### src/rtl/fifo_rptr_ctrl.sv
// -----------------------------------------------------------------------------
// fifo_rptr_ctrl
//
// Read-side pointer and status controller for the JTAG async FIFO. It runs
// entirely in the read clock domain. It keeps a binary and a Gray-coded read
// pointer, and derives registered empty, fill-level, almost-empty and sticky
// underflow status from the write pointer, which has already been
// synchronised into this domain.
//
// Parameters:
//   ADDR_WIDTH     RAM address bits. Depth is 2**ADDR_WIDTH, and the
//                  pointers are ADDR_WIDTH+1 bits wide.
//   AEMPTY_THRESH  almost_empty asserts when the fill level is <= this value.
//                  Legal range is 0 .. 2**ADDR_WIDTH-1.
//
// Configuration macro: FIFO_RPTR_AEMPTY_EN
//   defined   : the threshold comparator and the almost_empty register are
//               built.
//   undefined : almost_empty is kept as a port and tied to empty.
//
// Ports:
//   rclk          in   read-domain clock
//   r_nrst        in   asynchronous active-low reset
//   rinc          in   read request from the consumer
//   sync_wptr     in   Gray write pointer, synchronised into rclk
//   clr_err       in   synchronous clear of the sticky underflow flag
//   rptr          out  Gray read pointer, sent to the write-domain synchroniser
//   raddr         out  RAM read address (low bits of the binary pointer)
//   empty         out  FIFO empty
//   almost_empty  out  fill level <= AEMPTY_THRESH
//   rcount        out  fill level seen from the read side (0 .. 2**ADDR_WIDTH)
//   underflow     out  sticky; set by a read attempted while empty
//
// All outputs are registered. No combinational path runs from an input to an
// output.
// -----------------------------------------------------------------------------
module fifo_rptr_ctrl #(
  parameter int ADDR_WIDTH    = 4,
  parameter int AEMPTY_THRESH = 1
) (
  input  logic                  rclk,
  input  logic                  r_nrst,
  input  logic                  rinc,
  input  logic [ADDR_WIDTH:0]   sync_wptr,
  input  logic                  clr_err,
  output logic [ADDR_WIDTH:0]   rptr,
  output logic [ADDR_WIDTH-1:0] raddr,
  output logic                  empty,
  output logic                  almost_empty,
  output logic [ADDR_WIDTH:0]   rcount,
  output logic                  underflow
);

  localparam int PW = ADDR_WIDTH + 1;

  logic [ADDR_WIDTH:0] rbin_reg, rbin_next;
  logic [ADDR_WIDTH:0] rptr_reg, rptr_next;
  logic [ADDR_WIDTH:0] rcount_reg, rcount_next;
  logic [ADDR_WIDTH:0] wbin;
  logic                empty_reg, empty_next;
  logic                underflow_reg, underflow_next;
  logic                rd_accept;

  // Gray to binary conversion. Each binary bit is the XOR of all Gray bits
  // at or above it. Every bit is computed directly from sync_wptr rather
  // than chained through its neighbour, so there is no ripple through wbin
  // itself.
  genvar gi;
  generate
    for (gi = 0; gi <= ADDR_WIDTH; gi++) begin : g_gray2bin
      assign wbin[gi] = ^sync_wptr[ADDR_WIDTH:gi];
    end
  endgenerate

  always_comb begin
    rd_accept      = rinc & ~empty_reg;
    rbin_next      = rbin_reg + PW'(rd_accept);
    rptr_next      = rbin_next ^ (rbin_next >> 1);
    // Full-width compare. The Gray MSB toggles once per RAM lap, so equal
    // pointers can only mean empty, never full.
    empty_next     = (rptr_next == sync_wptr);
    // Modulo subtraction. A write pointer that is a full lap ahead yields
    // 2**ADDR_WIDTH, which still fits in PW bits.
    rcount_next    = wbin - rbin_next;
    // When a clear and a new underflow event land in the same cycle, the
    // set term wins.
    underflow_next = (rinc & empty_reg) | (underflow_reg & ~clr_err);
  end

  always_ff @(posedge rclk or negedge r_nrst) begin
    if (!r_nrst) begin
      rbin_reg      <= '0;
      rptr_reg      <= '0;
      rcount_reg    <= '0;
      empty_reg     <= 1'b1;
      underflow_reg <= 1'b0;
    end else begin
      rbin_reg      <= rbin_next;
      rptr_reg      <= rptr_next;
      rcount_reg    <= rcount_next;
      empty_reg     <= empty_next;
      underflow_reg <= underflow_next;
    end
  end

`ifdef FIFO_RPTR_AEMPTY_EN
  localparam logic [ADDR_WIDTH:0] AEMPTY_LIMIT = PW'(AEMPTY_THRESH);

  logic aempty_reg, aempty_next;

  // Compare against the next count so that the flag lines up with rcount
  // on the same edge.
  always_comb begin
    aempty_next = (rcount_next <= AEMPTY_LIMIT);
  end

  always_ff @(posedge rclk or negedge r_nrst) begin
    if (!r_nrst) begin
      aempty_reg <= 1'b1;
    end else begin
      aempty_reg <= aempty_next;
    end
  end

  assign almost_empty = aempty_reg;
`else
  // Without the comparator, almost_empty follows empty. This keeps the port
  // meaningful for consumers that only look at almost_empty.
  assign almost_empty = empty_reg;
`endif

  assign rptr      = rptr_reg;
  assign raddr     = rbin_reg[ADDR_WIDTH-1:0];
  assign empty     = empty_reg;
  assign rcount    = rcount_reg;
  assign underflow = underflow_reg;

endmodule
### config.mk
export PLATFORM = asap7
export DESIGN_NAME = fifo_rptr_ctrl
export DESIGN_NICKNAME = d
export VERILOG_FILES = /design/src/rtl/fifo_rptr_ctrl.sv
export SDC_FILE = /design/constraint.sdc
export NUM_CORES = 1
export LEC_CHECK = 0
export BUFFER_PORTS_ARGS = -buffer_cell BUFx3_ASAP7_75t_R
export CAP_MARGIN = 20
export CORE_UTILIZATION = 35
export CORNER = TC
export CTS_CLUSTER_DIAMETER = 30
export DETAILED_ROUTE_END_ITERATION = 8
export GPL_TIMING_DRIVEN = 0
export SYNTH_ARGS = -nofsm -noshare
export SYNTH_HDL_FRONTEND = slang
export SYNTH_SLANG_ARGS = --single-unit
### constraint.sdc
# times in ps, capacitances in fF
create_clock -name rclk -period 413 [get_ports rclk]
set_clock_uncertainty 5 [all_clocks]
set_input_delay 82.6 -clock rclk [delete_from_list [all_inputs] [get_ports rclk]]
set_output_delay 82.6 -clock rclk [all_outputs]
set_load 1 [all_outputs]
==> impl_metrics.json, run 1 <==
{
  "outcome": "complete, no violations",
  "drtIter0Drc": 0,
  "relSlewSlack": 0.733,
  "setup_tns_ps": 0,
  "final_cell_mix": "BUFx3 (25), INVx1 (21), DFFASRHQNx1 (16), TIEHIx1 (16), XNOR2x2 (13)",
  "num_io_pins": 26,
  "drt-total-wl_um": 219,
  "worst_pin_slew_ps": 85.5,
  "viasPerCell": 4.81,
  "hold_viol": 0,
  "grt_first_pass_wirelength_um": 357,
  "start_util": 0.357,
  "synth_area_per_cell_um2": 0.156,
  "synth_top_area_frac": 0.437,
  "leakage_nw": 11.2,
  "rsz0062_at_grt": "false",
  "layout_commonest_cell": "BUFx3",
  "synth_largest_area_cell": "DFFASRHQNx1",
  "grt_pass1_vias": 829,
  "htreeDepth": 1,
  "vias": 856,
  "path_max_fanout": 4,
  "synth_area_um2": 13.9,
  "ys_types": 23,
  "cp-startpoint": "sync_wptr[3]",
  "postCtsSetupRepairBufs": 0,
  "filler_cell_count": 209,
  "clock_latency_ps": 43,
  "clkSlewWorstSetupHoldPaths_ps": 28,
  "cp-end-kind": "flop",
  "cts_tree": "built",
  "fp.coreArea_um2": 38.9,
  "ys_warn_count": 1,
  "fin_util": 0.470,
  "cts_resized": 0,
  "drv_slew": 0,
  "grt.total_usage": 0.0420,
  "ctsHoldBuffers": 0,
  "setup_viol": 0,
  "clock-root-buffer": "BUFx2",
  "fmax_mhz": 2580,
  "drive_gt1_frac": 0.447,
  "areaGrowthSynthToFinish_pct": 31.7,
  "layout_worst_path_cycle_share": 0.938,
  "worstPathRequired_ps": 435,
  "regArea_um2": 6.07,
  "rr_startpoint": "rbin_reg[0]",
  "synthTopCellsByArea": "DFFASRHQNx1 (44%), XNOR2x2 (15%), INVx1 (6.6%)",
  "wl_per_cell_um": 1.23,
  "cts.sinks": 16,
  "multiInputGateArea_um2": 6.59,
  "die_w_um": 8.30,
  "drv_cap": 0,
  "ys_seq_area_frac": 0.437,
  "portBuffers": 25,
  "final_nets": 145,
  "antenna_cells": 0,
  "fin_crit_ps": 387,
  "ir_drop_v": 0.00350,
  "rows": 23,
  "hp-class": "in -> async",
  "worstSetupStartpointType": "input port",
  "clockBufferDepth": 2,
  "ant_nets": 0,
  "critPathArrivalTime_ps": 409,
  "synthesis.instances": 89,
  "numCtsBuffers": 3,
  "dp_hpwl_um": 187,
  "grt_max_degree": 17,
  "gp_congestion": 0.472,
  "grt_overflow": 0,
  "die_area_um2": 68.8,
  "power.density_nw_per_um2": 17400,
  "dr.pass1.iters": 1,
  "die_y_um": 8.30,
  "drc": 0,
  "ys_seq_elements": 16,
  "path_class": "in -> reg"
}
==> cell usage after synthesis, drive strengths merged <==
| library cell | n |
|---|---|
| OR2 | 2 |
| AND5 | 1 |
| XNOR2 | 17 |
| INV | 23 |
| NAND2 | 4 |
| NOR2 | 3 |
| FA | 2 |
| DFFASRHQN | 16 |
| OA31 | 3 |
| BUF | 2 |
| AND2 | 2 |
| TIEHI | 1 |
| AO22 | 1 |
| OR4 | 1 |
| AO21 | 1 |
| OA21 | 2 |
| XOR2 | 2 |
| AND4 | 1 |
| AND3 | 3 |
| OR3 | 1 |
| OA222 | 1 |
==> area by class of cell <==
class / count / share of cell area
plain buffers: 2 / 0.00797
clock buffers: 3 / 0.0120
inverters: 23 / 0.0566
multi-input cells: 47 / 0.360
flip-flops and latches: 16 / 0.332
well taps: 46 / 0.0734
tie cells: 16 / 0.0383
repair buffers: 25 / 0.120
==> kinds of logic (layout without fill, tap and decap cells) <==
group                    Yosys count  count (layout)  share of synthesized area
adder cells (fa/ha/maj)            2               2                     0.0294
AND/OR/NAND/NOR                   18              18                      0.131
flip-flops                        16              16                      0.437
XOR/XNOR                          19              19                      0.224
other                              1              16                    0.00315
buffers and inverters             25              53                     0.0851
AO/OA/AOI/OAI                      8               8                     0.0903
==> routing by layer <==
layer | vias up | GRT usage | wire length, um
M7 | - | 0 | 0
M2 | 453 | 0.0762 | 74
M1 | 329 | - | -
M5 | 0 | 0.0256 | 19
M6 | 0 | 0 | 0
M3 | 53 | 0.0877 | 109
M4 | 21 | 0.0171 | 16
==> report_power, final <==
| group | total, mW | leakage [nW] | internal [mW] | switching, mW |
|---|---|---|---|---|
| clock | 0.0216 | 0.205 | 0.00759 | 0.0140 |
| combinational | 0.199 | 8.21 | 0.117 | 0.0816 |
| sequential | 0.0979 | 2.83 | 0.0821 | 0.0158 |
| total | 0.318 | 11.2 | 0.207 | 0.111 |
==> through the flow <==
step	hold slack, ps	power, mW	setup WS, ps	area, um2	cells
4_1_cts	28.6	0.322	23.5	18.3	178
5_1_grt	27.3	0.331	18.3	18.3	178
6_report	28.3	0.318	25.6	18.3	178
3_5_place_dp	65.9	0.301	-23.0	18.1	175
3_3_place_gp	65.2	0.299	-18.3	18.1	175
2_1_floorplan	50.9	0.250	21.5	14.5	104
==> final timing paths <==
check	end	slack, ps	depth (start not counted)
min reg2reg	underflow	65	2
min	rptr[0]	28	1
max in group asynchronous	almost_empty	340	1
max	rcount[3]	26	10
min in group rclk	underflow	54	2
max reg2reg	rcount[3]	51	9
==> worst max-delay path, stage by stage <==
cell	delay [ps]
BUFx3	18
XNOR2x1	33
XNOR2x1	35
XNOR2x2	40
XNOR2x1	29
NOR2x1	18
FAx1	48
FAx1	37
XOR2x2	36
XNOR2x2	28
Note: power is estimated with default switching activity, not from simulation.
==> run 2, diff against run 1 <==
- ABC_AREA: unset -> 1
==> impl_metrics.json, run 2 <==
{
  "die_y_um": 8.96,
  "fp.coreArea_um2": 46.7,
  "antenna_cells": 0,
  "synth_area_per_cell_um2": 0.139,
  "clock_latency_ps": 45,
  "final_cell_mix": "BUFx3 (26), INVx1 (25), DFFASRHQNx1 (16), TIEHIx1 (16), OAI21x1 (12)",
  "final_nets": 178,
  "layout_worst_path_cycle_share": 0.895,
  "hold_viol": 0,
  "clock-root-buffer": "BUFx2",
  "grt_overflow": 0,
  "grt_max_degree": 17,
  "cts_resized": 0,
  "layout_commonest_cell": "BUFx3",
  "grt_pass1_vias": 1154,
  "placed_area_um2": 21.3,
  "synth_common_cells": "INVx1 (25), DFFASRHQNx1 (16), OAI21x1 (12), AOI21x1 (11), NOR2x1 (10)",
  "drv_slew": 0,
  "clkSlewWorstSetupHoldPaths_ps": 30,
  "gp_congestion": 0.486,
  "post-place-ws_ps": -8.06,
  "synth.most_common_cell": "INVx1",
  "synthTopCellsByArea": "DFFASRHQNx1 (36%), OAI21x1 (8.2%), AOI21x1 (7.6%)",
  "crit_family": "XOR/XNOR gates",
  "drv_cap": 0,
  "num_io_pins": 26,
  "cts_tree": "built",
  "ys_types": 22,
  "wl_per_cell_um": 1.30,
  "areaGrowthSynthToFinish_pct": 27.7,
  "ys_seq_area_frac": 0.357,
  "drive_gt1_frac": 0.313,
  "timing.final.ws_setup_ps": 43.5,
  "synthesis.instances": 122,
  "cpMostUsedCell": "XOR2x2",
  "ys_seq_elements": 16,
  "outcome": "complete, no violations",
  "regToRegSetupSlack_ps": 80,
  "drtIter0Drc": 8,
  "dp_hpwl_um": 246,
  "ant_nets": 0,
  "fin_crit_ps": 369,
  "cts.sinks": 16,
  "path_class": "in -> reg",
  "dr.pass1.iters": 2,
  "numCtsBuffers": 3,
  "power.density_nw_per_um2": 15500,
  "ir_drop_v": 0.00211,
  "rows": 25,
  "ys_warn_count": 1,
  "leakage_nw": 13.5,
  "ctsHoldBuffers": 0,
  "path_cells": "BUFx3 -> XOR2x2 -> XOR2x1 -> XOR2x1 -> XOR2x2 -> NOR3x1 -> FAx1 -> AOI21x1 -> OAI21x1 -> AOI21x1 -> XOR2x2",
  "synth_area_um2": 17.0,
  "hp-class": "in -> async",
  "dr_wl_m4_um": 26,
  "start_util": 0.364,
  "worst_pin_slew_ps": 96.2,
  "synth-main-ff-cell": "DFFASRHQNx1",
  "critPathArrivalTime_ps": 394,
  "clockBufferDepth": 2,
  "fmax_mhz": 2710,
  "worst-path-buf-inv": 1,
  "postCtsSetupRepairBufs": 0,
  "path_max_fanout": 4,
  "drt-total-wl_um": 281,
  "synth_top_area_frac": 0.357,
  "viasPerCell": 4.96,
  "drc": 0,
  "worstPathRequired_ps": 438,
  "vias": 1071,
  "grt_first_pass_wirelength_um": 502,
  "critPathSlowestCell": "FAx1",
  "setup_viol": 0,
  "cp-end-kind": "flop",
  "rsz0062_at_grt": "false",
  "die_w_um": 8.96,
  "wl_m3_um": 138,
  "htreeDepth": 1,
  "post-route-cell-area_um2": 21.7,
  "ys_async_sr_fraction": 1.00,
  "synth_largest_area_cell": "DFFASRHQNx1",
  "portBuffers": 25,
  "relSlewSlack": 0.699,
  "slowest_delay_ps": 55,
  "grt.total_usage": 0.0506,
  "fin_util": 0.464,
  "worstSetupStartpointType": "input port",
  "m2Wirelength_um": 105,
  "die_area_um2": 80.3
}
==> run 2: cell types whose count changed in the layout (fill, tap and decap cells not counted), moves of 5 or more <==
cell / previous run / this run
AOI21x1: 0 / 11
NAND2x1: 4 / 9
NAND2x2: 0 / 5
NOR2x1: 3 / 10
OAI21x1: 0 / 12
XNOR2x2: 13 / 1
XOR2x1: 0 / 5
==> run 2: through the flow <==
| stage | hold WS (ps) | power (mW) | instances | setup TNS, ps |
|---|---|---|---|---|
| global route | 25.7 | 0.352 | 216 | 0 |
| CTS | 27.4 | 0.340 | 216 | 0 |
| detailed placement | 63.5 | 0.309 | 212 | -10.8 |
| finish | 26.7 | 0.335 | 216 | 0 |
| floorplan | 50.9 | 0.259 | 137 | 0 |
| global placement | 63.5 | 0.306 | 212 | -5.81 |
==> run 2: layout make-up <==
| class | count | area [um2] |
|---|---|---|
| fill | 247 | 25.0 |
| multi-input combinational | 73 | 9.19 |
| sequential | 16 | 6.07 |
| timing repair buffer | 25 | 2.19 |
| tap | 50 | 1.46 |
| inverter | 28 | 1.30 |
| tie | 16 | 0.700 |
| clock buffer | 4 | 0.394 |
| buffer | 4 | 0.379 |
==> run 2: worst paths after layout <==
check	cells after the start	end	startpoint
worst max-delay path	11	rcount[4]	sync_wptr[3]
worst min-delay path	1	rptr[1]	r_nrst
worst max register to register	9	rcount[4]	almost_empty
worst min register to register	2	underflow	underflow
max in group asynchronous	1	almost_empty	r_nrst
min in group rclk	3	underflow	clr_err
==> run 2: layer usage <==
metal | GRT usage | share of wire | vias to the layer above
M2 | 0.0996 | 0.37 | 592
M7 | 0 | 0 | -
M1 | - | - | 426
M4 | 0.0215 | 0.093 | 12
M5 | 0.0209 | 0.036 | 0
M3 | 0.105 | 0.49 | 41
M6 | 0 | 0 | 0
==> run 2: report_power, final <==
group | switching (mW) | internal (mW) | total [mW] | leakage [nW]
combinational | 0.122 | 0.0929 | 0.215 | 10.3
sequential | 0.0119 | 0.0771 | 0.0890 | 2.82
clock | 0.0156 | 0.0156 | 0.0312 | 0.443
total | 0.150 | 0.186 | 0.335 | 13.5
==> run 2: cell families after synthesis <==
kind of cell    Yosys count  share of synthesized area
fa+ha+maj                 2                     0.0241
compound gates           24                      0.166
buf+inv                  32                     0.0988
xor+xnor                 11                      0.108
simple gates             36                      0.243
flops                    16                      0.357
other cells               1                    0.00258
==> run 3, diff against run 2 <==
- BUFFER_PORTS_ARGS: -buffer_cell BUFx3_ASAP7_75t_R -> -buffer_cell BUFx2_ASAP7_75t_R
==> impl_metrics.json, run 3 (synthesized netlist as in run 2, its figures left out) <==
{
  "drtIter0Drc": 10,
  "p_sw_frac": 0.455,
  "layout.cells.non_filler": 216,
  "dr.pass1.iters": 2,
  "crit_end": "rcount[4]",
  "critPathArrivalTime_ps": 399,
  "worstSetupStartpointType": "input port",
  "clock-root-buffer": "BUFx2",
  "grt_first_pass_wirelength_um": 482,
  "setup_tns_ps": 0,
  "fmax_mhz": 2650,
  "gp_congestion": 0.495,
  "vias": 1052,
  "wl_per_cell_um": 1.28,
  "htreeDepth": 1,
  "die_w_um": 8.96,
  "cpMostUsedCell": "XOR2x2",
  "rows": 25,
  "cts_tree": "built",
  "path_cells": "BUFx2 -> XOR2x2 -> XOR2x1 -> XOR2x1 -> XOR2x2 -> NOR3x1 -> FAx1 -> AOI21x1 -> OAI21x1 -> AOI21x1 -> XOR2x2",
  "grt.total_usage": 0.0482,
  "portBuffers": 25,
  "setup_viol": 0,
  "cts_resized": 0,
  "cp-startpoint": "sync_wptr[3]",
  "worstPathRequired_ps": 436,
  "cts.sinks": 16,
  "slowest_delay_ps": 54,
  "power.density_nw_per_um2": 15300,
  "clockBufferDepth": 2,
  "reg2reg_to": "rcount[4]",
  "path_max_fanout": 4,
  "drv_slew": 0,
  "regArea_um2": 6.07,
  "layout_worst_path_cycle_share": 0.912,
  "regToRegSetupSlack_ps": 81,
  "grt_overflow": 0,
  "pwr-share-comb": 0.634,
  "drt-total-wl_um": 276,
  "fin_crit_ps": 377,
  "relSlewSlack": 0.702,
  "final_nets": 178,
  "p_sw_mw": 0.148,
  "rsz0062_at_grt": "false",
  "clock_power_share": 0.092,
  "worst_pin_slew_ps": 95.4,
  "worst-path-buf-inv": 1,
  "hold_slack_ps": 36.1,
  "clkSlewWorstSetupHoldPaths_ps": 28,
  "ctsHoldBuffers": 0,
  "ant_nets": 0,
  "die_y_um": 8.96,
  "fin_util": 0.457,
  "grt_max_degree": 17,
  "layout_commonest_cell": "BUFx2",
  "drv_cap": 0,
  "dp_hpwl_um": 242,
  "leakage_nw": 12.6,
  "crit_family": "XOR/XNOR gates",
  "antenna_cells": 0,
  "num_io_pins": 26,
  "ir_drop_v": 0.00228,
  "dp.cells": 212,
  "drc": 0,
  "clock_latency_ps": 44,
  "multiInputGateArea_um2": 9.19,
  "pwr-share-seq": 0.274,
  "fp.coreArea_um2": 46.7,
  "final_cell_mix": "BUFx2 (30), INVx1 (25), DFFASRHQNx1 (16), TIEHIx1 (16), OAI21x1 (12)",
  "cp-end-kind": "flop",
  "rr_startpoint": "almost_empty",
  "path_class": "in -> reg",
  "outcome": "complete, no violations",
  "areaGrowthSynthToFinish_pct": 25.5,
  "numCtsBuffers": 3,
  "intPower_mw": 0.177,
  "grt_pass1_vias": 1083,
  "path_depth": 11,
  "postCtsSetupRepairBufs": 0,
  "hp-class": "in -> async",
  "viasPerCell": 4.87,
  "hold_viol": 0,
  "start_util": 0.364,
  "critPathSlowestCell": "FAx1",
  "fin_total_pwr_mw": 0.325,
  "filler_cell_count": 266,
  "drive_gt1_frac": 0.313,
  "worstRegToRegCells": 9,
  "die_area_um2": 80.3
}
-- run 3: cell count changes in the layout (fill, tap and decap cells not counted) --
| cell | before | now |
|---|---|---|
| BUFx2 | 5 | 30 |
| BUFx3 | 26 | 1 |
-- run 3: how the worst min path moves through the flow --
| stage | slack, ps | depth (start not counted) | end |
|---|---|---|---|
| finish | 36 | 1 | underflow |
| detailed placement | 67 | 2 | underflow |
| floorplan | 51 | 0 | almost_empty |
| global route | 35 | 1 | underflow |
| global placement | 63 | 2 | underflow |
| CTS | 36 | 1 | rbin_reg[3] |
-- run 3: power groups by stage --
stage	Combinational (mW)	Clock [mW]	Sequential, mW
6_report	0.206	0.0301	0.0891
3_3_place_gp	0.207	0	0.0905
3_5_place_dp	0.209	0	0.0909
4_1_cts	0.209	0.0311	0.0893
5_1_grt	0.219	0.0328	0.0903
2_1_floorplan	0.169	0	0.0898
-- run 3: area by class of cell --
class	instances	share of cell area
inverters	28	0.0609
plain buffers	4	0.0178
flip-flops and latches	16	0.285
well taps	50	0.0684
tie cells	16	0.0329
multi-input cells	73	0.431
repair buffers	25	0.0856
clock buffers	4	0.0185
-- run 3: layer usage --
metal | part of all wire | vias to the layer above | wire, um | global-route usage
M7 | 0 | - | 0 | 0
M6 | 0 | 0 | 0 | 0
M5 | 0.025 | 0 | 7 | 0.0148
M4 | 0.11 | 12 | 30 | 0.0215
M3 | 0.50 | 47 | 137 | 0.100
M2 | 0.36 | 567 | 99 | 0.0974
M1 | - | 426 | - | -
-- run 3: metrics by stage --
| step | area (um2) | setup slack (ps) |
|---|---|---|
| after floorplan | 17.6 | 27.1 |
| after global placement | 20.9 | -9.51 |
| after detailed placement | 20.9 | -12.0 |
| after CTS | 21.3 | 35.9 |
| after global routing | 21.3 | 26.1 |
| final | 21.3 | 36.2 |
